## src/rtl/qpsk_pkg.sv

```systemverilog
// Shared definitions for the QPSK transmit path: frame scheduler state encoding,
// default stream/counter widths and mapper constants.
package qpsk_pkg;

   localparam int DATA_W_DEF = 32;
   localparam int LEN_W_DEF  = 8;
   localparam int PRE_W_DEF  = 4;
   localparam int GAP_W_DEF  = 4;

   // Mapper side: two bits per QPSK symbol.
   localparam int QPSK_BITS_PER_SYM = 2;

   typedef enum logic [1:0] {
      ST_IDLE     = 2'd0,
      ST_PREAMBLE = 2'd1,
      ST_PAYLOAD  = 2'd2,
      ST_GAP      = 2'd3
   } state_t;

   function automatic int max3(input int a, input int b, input int c);
      int m;
      m = (a > b) ? a : b;
      return (m > c) ? m : c;
   endfunction

   function automatic int syms_per_word(input int data_w);
      return data_w / QPSK_BITS_PER_SYM;
   endfunction

endpackage

```

## src/rtl/axis_out_reg.sv

```systemverilog
// Single-entry registered stream stage: the only latency between the sources
// and the mapper.
module axis_out_reg #(
   parameter int DATA_W = 32
) (
   input  logic              clk,
   input  logic              reset,
   input  logic [DATA_W-1:0] in_data,
   input  logic              in_valid,
   input  logic              in_last,
   output logic              in_ready,
   output logic [DATA_W-1:0] out_data,
   output logic              out_valid,
   output logic              out_last,
   input  logic              out_ready
);

   // Handshake: a beat moves when valid and ready are both high on a rising edge;
   // once out_valid is high, out_data/out_last hold until out_ready is seen.
   assign in_ready = !out_valid || out_ready;

   always_ff @(posedge clk or posedge reset) begin
      if (reset) begin
         out_data  <= '0;
         out_valid <= 1'b0;
         out_last  <= 1'b0;
      end else if (in_ready) begin
         out_valid <= in_valid;
         out_last  <= in_valid & in_last;
         if (in_valid) begin
            out_data <= in_data;
         end
      end
   end

endmodule

```

## src/rtl/qpsk_frame_scheduler.sv

```systemverilog
// Builds preamble / payload / gap frames from two source streams into one
// registered stream towards the QPSK mapper.
module qpsk_frame_scheduler
   import qpsk_pkg::*;
#(
   parameter int DATA_W = DATA_W_DEF,
   parameter int LEN_W  = LEN_W_DEF,
   parameter int PRE_W  = PRE_W_DEF,
   parameter int GAP_W  = GAP_W_DEF
) (
   input  logic              clk,
   input  logic              reset,
   input  logic              cfg_enable,
   input  logic [PRE_W-1:0]  cfg_pre_words,
   input  logic [LEN_W-1:0]  cfg_pay_words,
   input  logic [GAP_W-1:0]  cfg_gap_words,
   input  logic [DATA_W-1:0] cfg_idle_word,
   input  logic [DATA_W-1:0] pre_tdata,
   input  logic              pre_tvalid,
   output logic              pre_tready,
   input  logic [DATA_W-1:0] pay_tdata,
   input  logic              pay_tvalid,
   output logic              pay_tready,
   output logic [DATA_W-1:0] m_tdata,
   output logic              m_tvalid,
   input  logic              m_tready,
   output logic              m_tlast,
   output logic [15:0]       frame_cnt,
   output logic [15:0]       underrun_cnt,
   output state_t            fsm_state
);

   localparam int CNT_W = max3(LEN_W, PRE_W, GAP_W);

   state_t             state, next_state;
   logic [CNT_W-1:0]   cnt, cnt_next, cnt_inc;
   logic [PRE_W-1:0]   sh_pre;
   logic [LEN_W-1:0]   sh_pay;
   logic [GAP_W-1:0]   sh_gap;
   logic [DATA_W-1:0]  sh_idle;

   logic               can;
   logic               load_cfg, frame_done, underrun;
   logic               beat_valid, beat_last;
   logic [DATA_W-1:0]  beat_data;
   logic               start_ok;
   state_t             start_state;
   logic               last_pre, last_pay, last_gap;

   assign start_ok    = cfg_enable && (cfg_pay_words != '0);
   assign start_state = (cfg_pre_words != '0) ? ST_PREAMBLE : ST_PAYLOAD;
   assign cnt_inc     = cnt + CNT_W'(1);
   assign last_pre    = (cnt_inc == CNT_W'(sh_pre));
   assign last_pay    = (cnt_inc == CNT_W'(sh_pay));
   assign last_gap    = (cnt_inc == CNT_W'(sh_gap));
   assign fsm_state   = state;

   axis_out_reg #(.DATA_W(DATA_W)) u_out (
      .clk       (clk),
      .reset     (reset),
      .in_data   (beat_data),
      .in_valid  (beat_valid),
      .in_last   (beat_last),
      .in_ready  (can),
      .out_data  (m_tdata),
      .out_valid (m_tvalid),
      .out_last  (m_tlast),
      .out_ready (m_tready)
   );

   always_ff @(posedge clk or posedge reset) begin
      if (reset) begin
         state        <= ST_IDLE;
         cnt          <= '0;
         sh_pre       <= '0;
         sh_pay       <= '0;
         sh_gap       <= '0;
         sh_idle      <= '0;
         frame_cnt    <= '0;
         underrun_cnt <= '0;
      end else begin
         state <= next_state;
         cnt   <= cnt_next;
         if (load_cfg) begin
            sh_pre  <= cfg_pre_words;
            sh_pay  <= cfg_pay_words;
            sh_gap  <= cfg_gap_words;
            sh_idle <= cfg_idle_word;
         end
         if (frame_done) begin
            frame_cnt <= frame_cnt + 16'd1;
         end
         if (underrun && (underrun_cnt != 16'hFFFF)) begin
            underrun_cnt <= underrun_cnt + 16'd1;
         end
      end
   end

   always_comb begin
      next_state = state;
      cnt_next   = cnt;
      load_cfg   = 1'b0;
      frame_done = 1'b0;
      underrun   = 1'b0;
      beat_valid = 1'b0;
      beat_last  = 1'b0;
      beat_data  = '0;
      pre_tready = 1'b0;
      pay_tready = 1'b0;
      case (state)
         ST_IDLE: begin
            if (start_ok) begin
               load_cfg   = 1'b1;
               cnt_next   = '0;
               next_state = start_state;
            end
         end
         ST_PREAMBLE: begin
            pre_tready = can;
            if (pre_tvalid && can) begin
               beat_valid = 1'b1;
               beat_data  = pre_tdata;
               if (last_pre) begin
                  cnt_next   = '0;
                  next_state = ST_PAYLOAD;
               end else begin
                  cnt_next = cnt_inc;
               end
            end
         end
         ST_PAYLOAD: begin
            pay_tready = can;
            underrun   = can && !pay_tvalid;
            if (pay_tvalid && can) begin
               beat_valid = 1'b1;
               beat_data  = pay_tdata;
               beat_last  = last_pay;
               if (last_pay) begin
                  frame_done = 1'b1;
                  cnt_next   = '0;
                  // With no gap the next frame starts without a dead cycle.
                  if (sh_gap != '0) begin
                     next_state = ST_GAP;
                  end else if (start_ok) begin
                     load_cfg   = 1'b1;
                     next_state = start_state;
                  end else begin
                     next_state = ST_IDLE;
                  end
               end else begin
                  cnt_next = cnt_inc;
               end
            end
         end
         ST_GAP: begin
            if (can) begin
               beat_valid = 1'b1;
               beat_data  = sh_idle;
               if (last_gap) begin
                  cnt_next = '0;
                  if (start_ok) begin
                     load_cfg   = 1'b1;
                     next_state = start_state;
                  end else begin
                     next_state = ST_IDLE;
                  end
               end else begin
                  cnt_next = cnt_inc;
               end
            end
         end
         default: next_state = ST_IDLE;
      endcase
   end

endmodule

```

## config.mk

```make
export PLATFORM = ihp-sg13g2
export DESIGN_NAME = qpsk_frame_scheduler
export DESIGN_NICKNAME = d
export VERILOG_FILES = /design/src/rtl/qpsk_pkg.sv /design/src/rtl/axis_out_reg.sv /design/src/rtl/qpsk_frame_scheduler.sv
export SDC_FILE = /design/constraint.sdc
export NUM_CORES = 1
export LEC_CHECK = 0
export BUFFER_PORTS_ARGS = -buffer_cell sg13g2_buf_2
export CAP_MARGIN = 20
export CELL_PAD_IN_SITES_DETAIL_PLACEMENT = 2
export CELL_PAD_IN_SITES_GLOBAL_PLACEMENT = 2
export CORE_ASPECT_RATIO = 2
export CORE_MARGIN = 20
export CORE_UTILIZATION = 35
export CTS_CLUSTER_DIAMETER = 40
export DETAILED_ROUTE_END_ITERATION = 6
export PLACE_DENSITY = 0.8
export SLEW_MARGIN = 0
export SYNTH_ARGS = -nofsm -noshare
export SYNTH_HDL_FRONTEND = slang
export SYNTH_SLANG_ARGS = --single-unit
export TNS_END_PERCENT = 5
```

## constraint.sdc

```tcl
create_clock -name clk -period 3.2 [get_ports clk]
set_input_delay 0.64 -clock clk [delete_from_list [all_inputs] [get_ports clk]]
set_output_delay 0.64 -clock clk [all_outputs]
set_load 0.02 [all_outputs]
```

==> results of run 1 <==
[power groups by stage]
stage	logic, mW	clock network (mW)	registers, mW
2_1_floorplan	0.668	0	2.96
3_3_place_gp	1.01	0	2.93
3_5_place_dp	1.06	0	2.96
4_1_cts	1.07	2.11	2.95
5_1_grt	1.16	2.20	2.99
6_report	1.06	2.09	2.94
[cell type report]
cell class	count	area [um^2]
fill	1997	17100
sequential	124	6070
multi-input combinational	403	4460
timing repair buffer	250	2160
clock buffer	49	1500
inverter	25	136
clock inverter	4	21.8
[sequential cells by signal, indices dropped and copies added, names as in the netlist, 2 cells and up]
| name | flops |
|---|---|
| fsm_state | 2 |
| sh_idle | 32 |
| underrun_cnt | 16 |
| frame_cnt | 16 |
| u_out.out_data | 32 |
| sh_gap | 4 |
| sh_pre | 4 |
| sh_pay | 8 |
| cnt | 8 |
[Yosys cell counts (all sizes together), types with 3 or more instances]
master,n
o21ai,29
a22oi,50
nor4,12
nor2b,8
and2,6
nand3,21
a21o,29
xnor2,25
xor2,16
nand2b,11
inv,25
mux2,43
nor3,17
nand4,7
dfrbpq,124
nor2,24
buf,42
a221oi,3
a21oi,38
nand3b,7
and4,5
nand2,46
[layout by cell type, fill, tap and decap left out]
| cell type | netlist | layout |
|---|---|---|
| nor3_1 | 17 | 17 |
| nor2_1 | 24 | 24 |
| nand2b_1 | 11 | 11 |
| a221oi_1 | 3 | 3 |
| nand3_1 | 21 | 21 |
| and3_2 | 1 | 1 |
| xor2_1 | 16 | 16 |
| buf_2 | 6 | 189 |
| and3_1 | 1 | 1 |
| nor2b_1 | 8 | 8 |
| inv_1 | 25 | 29 |
| nand2_1 | 46 | 46 |
| nor4_1 | 12 | 12 |
| o21ai_1 | 29 | 29 |
| and2_2 | 1 | 1 |
| buf_8 | 1 | 33 |
| buf_4 | 6 | 1 |
| or2_1 | 2 | 2 |
| dfrbpq_1 | 124 | 124 |
| mux2_1 | 43 | 43 |
| and2_1 | 5 | 5 |
| a22oi_1 | 50 | 50 |
| a21o_1 | 29 | 29 |
| nand3b_1 | 7 | 7 |
| buf_16 | 5 | 16 |
| xnor2_1 | 25 | 25 |
| a21oi_1 | 38 | 38 |
| nand4_1 | 7 | 7 |
| buf_1 | 24 | 60 |
| or4_1 | 2 | 2 |
| and4_1 | 5 | 5 |
[worst max-delay path: stages, from the launching register on]
cell and delay, ps:
dfrbpq_1 230, buf_1 180, nand3_1 300, nor2_1 130, mux2_1 210, nor2_1 110, nand4_1 450, buf_4 210
nor4_1 210, xor2_1 140
[kinds of logic (layout without fill, tap and decap cells)]
| group | Yosys count | in the layout | synth area share |
|---|---|---|---|
| AND/OR/NAND/NOR | 170 | 170 | 0.135 |
| AO/OA/AOI/OAI | 149 | 149 | 0.139 |
| flip-flops | 124 | 124 | 0.541 |
| buffers and inverters | 67 | 328 | 0.0625 |
| multiplexers | 43 | 43 | 0.0694 |
| XOR/XNOR | 41 | 41 | 0.0530 |
[routing by layer]
metal	wire length, um	GRT usage	vias up
Metal2	18300	0.253	2630
Metal5	4	0	-
Metal1	-	-	2746
Metal4	1490	0.00446	2
Metal3	12100	0.113	130
[final timing paths]
check	to	slack, ps	cells after the start
hold / removal	underrun_cnt[4]	290	1
setup / recovery	frame_cnt[9]	900	9
setup reg to reg	frame_cnt[9]	900	9
hold reg to reg	underrun_cnt[4]	290	1
max in group asynchronous	sh_idle[11]	1700	5
min in group asynchronous	underrun_cnt[11]	730	2
[metrics by stage]
step	setup slack [ps]	power, mW	hold slack (ps)
6_report	902	6.09	294
4_1_cts	873	6.13	297
3_5_place_dp	839	4.02	290
3_3_place_gp	976	3.94	279
5_1_grt	694	6.35	314
2_1_floorplan	230	3.62	284
==> results.yml, run 1 <==
status:
  status: "finished with violations"
  violations: "fanout limit"
final_layout:
  drive_gt1_frac: 0.282
  fin_cells: 855
  nets: 971
  area_growth_pct: 27.8
  finalInstanceArea_um2: 14400
  num_antenna_cells: 0
  finish.utilization: 0.456
detailed_routing:
  vias: 5508
  drc: 0
  dr.pass1.iters: 4
  ant_nets: 0
  vias_per_cell: 6.44
  drt-wirelength-per-cell_um: 37.3
  drtIter0Drc: 265
  drt-total-wl_um: 31900
yosys:
  ys_seq_elements: 124
  synth_top_cell_by_area: "dfrbpq_1"
  synthCells: 594
  netlist.area_leader.share: 0.541
  ys_seq_area_frac: 0.541
  synth_area_leaders: "dfrbpq_1, mux2_1, a22oi_1"
  syn_nets: 712
  synth_cell_type_count: 31
  netlist_area_um2: 11200
  avgSynthCellArea_um2: 18.9
  ys.flop_type: "dfrbpq_1"
  ys_warn_count: 1
placement:
  io_buffers: 187
  routabilityCongestion: 0.616
  numPlacedInstances: 802
  dp_hpwl_um: 25800
  placed_cell_area_um2: 12800
floorplan:
  taps: 0
  row_count: 66
  die_y_um: 293
  core_um2: 31500
  io_pins: 188
  die_w_um: 167
  initial_core_util: 0.357
  design.die.area_um2: 48900
timing:
  tightest_slew_ps: 502
  fin_crit_ps: 2300
  relSlewSlack: 0.800
  fmax_ghz: 0.435
  final.setup_skew_ps: 10.1
  hold_viol_final: 0
  fin_crit_sh: 0.718
  setup_viol: 0
  rsz0062_at_grt: "no"
  drv_fanout: 1
  slew_viol_final: 0
  tns_ps: 0
power:
  p_sw_frac: 0.232
  p_sw_mw: 1.41
  p_per_area_nw_per_um2: 424
  vdd_ir_drop_max_mv: 4.33
  p_int_mw: 4.68
  p_clk_frac: 0.342
  p_leak_nw: 1150
  seq_power_share: 0.483
  pwr-share-comb: 0.174
cts:
  cts_tree: "built"
  clockRootBuffer: "buf_8"
  path_clk_slew_ps: 20
  post_cts_resized: 0
  insertion_delay_ps: 370
  postCtsSetupBuffers: 0
  clk_path_buf_depth: 3
  htree_num_levels: 5
  cts_num_sinks: 124
  holdBufCountCts: 0
  cts_buffers: 49
critical_path:
  cp.required_ps: 3440
  crit_path_start: "cnt[0]"
  arrival_ps: 2540
  timing.rr.start: "cnt[0]"
  worst_setup_path_end_kind: "flip-flop"
  cp_max_fo: 8
  cp-start-kind: "flip-flop"
  crit_type: "reg2reg"
global_routing:
  antenna_found_initial: 0
  grt_pass1_vias: 5881
  grt_overflow: 0
  grt_max_degree: 17
  grt_pass1_wl_um: 47200
  track_usage: 0.0882
min_path:
  worstHoldStart: "underrun_cnt[4]"
  hold_path.class: "reg2reg"
run:
  cap_violations: 0
(Power assumes the default switching activity.)
==> run 2: changes to the inputs <==
Settings changed: ABC_AREA set to 1, CORE_UTILIZATION 35 to 34, PLACE_DENSITY 0.8 to 0.81.
Clock period 3.2 ns to 2.3 ns, I/O delays scaled along.
==> results.yml, run 2 <==
status:
  status: "finished with violations"
  violations: "fanout limit"
yosys:
  synth_top_cell_by_area: "dfrbpq_1"
  synth_area_leaders: "dfrbpq_1, nand2_1, nand3_1"
  ys_top_cells_by_count: "nand2_1, dfrbpq_1, nand3_1"
  synthCells: 693
  synth.most_common_cell: "nand2_1"
  synth_cell_type_count: 27
  ys.flop_type: "dfrbpq_1"
  ys_warn_count: 1
  netlist_area_um2: 11200
  netlist.area_leader.share: 0.542
  avgSynthCellArea_um2: 16.2
  syn_nets: 811
  ys_seq_elements: 124
  ys_seq_area_frac: 0.542
floorplan:
  core_um2: 32500
  row_count: 67
  die_y_um: 297
  taps: 0
  io_pins: 188
  design.die.area_um2: 50000
  initial_core_util: 0.346
  die_w_um: 168
global_routing:
  track_usage: 0.0877
  grt_pass1_wl_um: 48100
  grt_overflow: 0
  grt_pass1_vias: 6353
  antenna_found_initial: 0
  grt_max_degree: 17
placement:
  placed_cell_area_um2: 13100
  dp_slack_ps: 233
  numPlacedInstances: 917
  dp_hpwl_um: 25600
  io_buffers: 187
  routabilityCongestion: 0.587
final_layout:
  nFillCells: 2177
  nets: 1088
  layout_commonest_cell: "buf_2"
  final_cell_mix: "buf_2, nand2_1, dfrbpq_1"
  num_antenna_cells: 0
  drive_gt1_frac: 0.284
  seq_area_um2: 6070
  finalInstanceArea_um2: 14600
  fin_cells: 972
  multi_input_area_um2: 4390
  largestRegisters: "sh_idle (32), u_out.out_data (32)"
  finish.utilization: 0.451
  area_growth_pct: 30.6
detailed_routing:
  drt-total-wl_um: 32100
  wl_metal3_um: 13600
  dr.pass1.iters: 4
  drtIter0Drc: 250
  vias: 5741
  drt-wirelength-per-cell_um: 33.0
  top_layer: "Metal5"
  drc: 0
  wl_metal4_um: 731
  ant_nets: 0
  vias_per_cell: 5.91
  wl_metal2_um: 17800
timing:
  rsz0062_at_grt: "no"
  hold_viol_final: 0
  fmax_ghz: 0.504
  fin_crit_ps: 1980
  tns_ps: 0
  final.setup_skew_ps: 8.53
  drv_fanout: 1
  slew_viol_final: 0
  tightest_slew_ps: 408
  relSlewSlack: 0.837
  setup_viol: 0
  worst_slack_ps: 317
  fin_crit_sh: 0.862
cts:
  htree_num_levels: 5
  cts_tree: "built"
  clk_path_buf_depth: 3
  cts_buffers: 49
  holdBufCountCts: 0
  path_clk_slew_ps: 20
  insertion_delay_ps: 370
  clockRootBuffer: "buf_8"
  cts_num_sinks: 124
min_path:
  hold_depth: 3
  hold_path.class: "in2reg"
critical_path:
  worst_setup_path_end_kind: "flip-flop"
  cp-start-kind: "flip-flop"
  arrival_ps: 2220
  crit_type: "reg2reg"
  reg2reg_depth: 13
  cp_max_fo: 8
  cp.required_ps: 2540
power:
  vdd_ir_drop_max_mv: 11.4
  p_leak_nw: 1180
  p_per_area_nw_per_um2: 657
run:
  cap_violations: 0
==> run 2: final cells by class <==
class / instances / share of cell area
Sequential cell: 124 / 0.415
Inverter: 57 / 0.0213
Clock inverter: 4 / 0.00149
Multi-Input combinational cell: 470 / 0.300
Clock buffer: 49 / 0.103
Timing Repair Buffer: 268 / 0.160
==> run 2: power breakdown <==
group	switching, mW	internal (mW)
registers	0.353	3.98
clock network	0.833	2.06
logic	1.49	0.904
total	2.67	6.95
==> run 2: final timing paths <==
path,start,to,slack [ps]
min,cfg_idle_word[28],sh_idle[28],270
min reg2reg,frame_cnt[15],frame_cnt[15],280
max,underrun_cnt[0],underrun_cnt[3],320
max in group asynchronous,reset,frame_cnt[1],1360
min in group asynchronous,reset,cnt[0],380
max reg2reg,underrun_cnt[0],underrun_cnt[3],320
==> run 2: metal layers <==
layer | track usage | up-vias
Metal1 | - | 2973
Metal2 | 0.232 | 2673
Metal3 | 0.129 | 91
Metal4 | 0.00144 | 4
Metal5 | 0 | -
==> run 2: repair_timing <==
item	in CTS	in global routing
setup buffers	0	2
resized for setup	0	0
setup endpoints to repair	0	13
==> run 2: kinds of logic (layout without fill, tap and decap cells) <==
family | count (synthesis) | in the layout | synth area share
and+or+nand+nor | 324 | 324 | 0.238
DFF | 124 | 124 | 0.542
buffers and inverters | 99 | 378 | 0.0671
AOI/OAI and AO/OA | 105 | 105 | 0.100
xor gates and xnor gates | 41 | 41 | 0.0531
==> run 2: worst max-delay path, stage by stage (launching register included) <==
cell,delay [ps]
dfrbpq_1,230
nand3_1,140
nor2b_2,100
nand2_1,130
nor2_2,100
nand2_2,80
nor3_2,120
nand3_1,120
nor2b_1,100
inv_1,60
o21ai_1,290
buf_2,220
nor2_1,60
xor2_1,100
==> run 2: metrics by stage <==
stage	hold WS (ps)	power (mW)
6_report	266	9.62
5_1_grt	233	10.1
4_1_cts	230	9.68
3_5_place_dp	275	6.75
3_3_place_gp	270	6.65
2_1_floorplan	262	5.81
==> run 3: changes to the inputs <==
Settings changed: GPL_ROUTABILITY_DRIVEN set to 0.
Clock period 2.3 ns to 2.14 ns, I/O delays scaled along.
==> results.yml, run 3 (synthesized netlist as in run 2, its figures left out) <==
cts:
  path_clk_slew_ps: 30
  clk_path_buf_depth: 3
  insertion_delay_ps: 370
  holdBufCountCts: 0
  cts_tree: "built"
  cts_buffers: 49
  clockRootBuffer: "buf_8"
  htree_num_levels: 5
  cts_num_sinks: 124
timing:
  setup_viol: 0
  hold_viol_final: 0
  final.setup_skew_ps: 8.46
  tightest_slew_ps: 439
  fmax_ghz: 0.531
  fin_crit_sh: 0.880
  worst_slack_ps: 258
  fin_crit_ps: 1880
  worst_hold_slack_ps: 233
  slew_viol_final: 0
  drv_fanout: 1
  relSlewSlack: 0.825
  tns_ps: 0
  rsz0062_at_grt: "no"
critical_path:
  slowest_delay_ps: 220
  worst_setup_path_end_kind: "flip-flop"
  critPathBufInv: 3
  cp_max_fo: 8
  reg2reg_depth: 15
  cp.required_ps: 2380
  crit_type: "reg2reg"
  crit_path_start: "cnt[2]"
  arrival_ps: 2120
  timing.rr.start: "cnt[2]"
  cp.depth: 15
  r2r_end: "sh_pre[2]"
  crit_family: "simple AND/OR/NAND/NOR gates"
  crit_slowest_cell: "dfrbpq_1"
  crit_path_cell_trace: "nand3_1 > buf_2 > nor2_1 > nand2_1 > nand2_1 > nand2_1 > xnor2_1 > nand2_1 > nor2_1 > nand4_1 > nand2_2 > buf_2 > buf_1 > nand3_1 > nand2_1"
  cp-start-kind: "flip-flop"
  rrSetupSlack_ps: 260
  crit_top_cell: "nand2_1"
  critPathCapture: "sh_pre[2]"
power:
  p_sw_frac: 0.280
  p_per_area_nw_per_um2: 712
  pwr-share-comb: 0.261
  p_clk_frac: 0.297
  vdd_ir_drop_max_mv: 21.3
  p_int_mw: 7.59
  p_sw_mw: 2.96
  p_leak_nw: 1170
  seq_power_share: 0.442
placement:
  dp_hpwl_um: 26300
  io_buffers: 187
  numPlacedInstances: 925
  dp_slack_ps: 101
detailed_routing:
  dr.pass1.iters: 4
  ant_nets: 0
  drc: 0
  vias_per_cell: 5.88
  drt-wirelength-per-cell_um: 33.9
  vias: 5757
  drtIter0Drc: 340
  drt-total-wl_um: 33200
floorplan:
  initial_core_util: 0.346
  row_count: 67
  core_um2: 32500
  die_w_um: 168
  taps: 0
  design.die.area_um2: 50000
  die_y_um: 297
  io_pins: 188
final_layout:
  fin_cells: 979
  num_antenna_cells: 0
  multi_input_area_um2: 4390
  area_growth_pct: 32.1
  final_cell_mix: "buf_2, nand2_1, dfrbpq_1"
  layout_commonest_cell: "buf_2"
  largestRegisters: "sh_idle (32), u_out.out_data (32)"
  finish.utilization: 0.456
  seq_area_um2: 6080
  drive_gt1_frac: 0.293
  nFillCells: 2156
  nets: 1095
global_routing:
  antenna_found_initial: 0
  grt_pass1_wl_um: 49700
  grt_pass1_vias: 6371
  grt_max_degree: 17
  grt_overflow: 0
  track_usage: 0.0907
min_path:
  hold_path.class: "in2reg"
status:
  status: "finished with violations"
  violations: "fanout limit"
run:
  cap_violations: 0
==> run 3: cell count changes in the layout (fill, tap and decap cells not counted) <==
cell,previous run,this run
buf_1,66,65
buf_2,196,200
buf_4,6,2
buf_8,33,41
dfrbpq_1,124,122
dfrbpq_2,0,2
nor2_1,33,32
nor2_2,2,3
==> run 3: worst min-delay path by stage <==
stage                      startpoint            endpoint  slack [ps]  depth (start not counted)
floorplan                  sh_idle[3]          sh_idle[3]         260                          2
global placement        frame_cnt[15]       frame_cnt[15]         270                          1
detailed placement      frame_cnt[15]       frame_cnt[15]         280                          1
CTS                     pay_tdata[25]  u_out.out_data[25]         210                          3
global route            pay_tdata[25]  u_out.out_data[25]         200                          3
finish              cfg_idle_word[14]         sh_idle[14]         230                          3
==> run 3: layer usage <==
metal / wire length, um / track usage
Metal5: 0 / 0
Metal4: 500 / 0.000270
Metal3: 13700 / 0.130
Metal2: 19100 / 0.246
==> run 3: tightest hold or removal path, stage by stage <==
cell and delay (ps):
buf_2 60, nand3_1 40, nand2_1 40
==> run 3: power groups by stage <==
stage          Clock, mW  Sequential [mW]  Combinational [mW]
4_1_cts             3.15             4.67                2.77
6_report            3.13             4.67                2.76
3_3_place_gp           0             4.67                2.62
2_1_floorplan          0             4.73                1.52
5_1_grt             3.28             4.74                3.06
3_5_place_dp           0             4.68                2.72
==> run 3: per-stage QoR <==
step,cell area (um^2),power [mW]
after global routing,14800,11.1
after global placement,13300,7.29
after floorplan,11200,6.25
after CTS,14800,10.6
final,14800,10.6
after detailed placement,13300,7.40
==> run 3: layout make-up <==
type / count / share of cell area
inverter: 57 / 0.0211
clock inverter: 4 / 0.00147
sequential: 124 / 0.410
multi-input combinational: 470 / 0.297
clock buffer: 49 / 0.102
timing repair buffer: 275 / 0.169
==> run 3: repair_timing <==
action	in CTS	in global routing
endpoints found under the setup margin	0	7
gates resized for setup	0	4
setup buffers	0	1
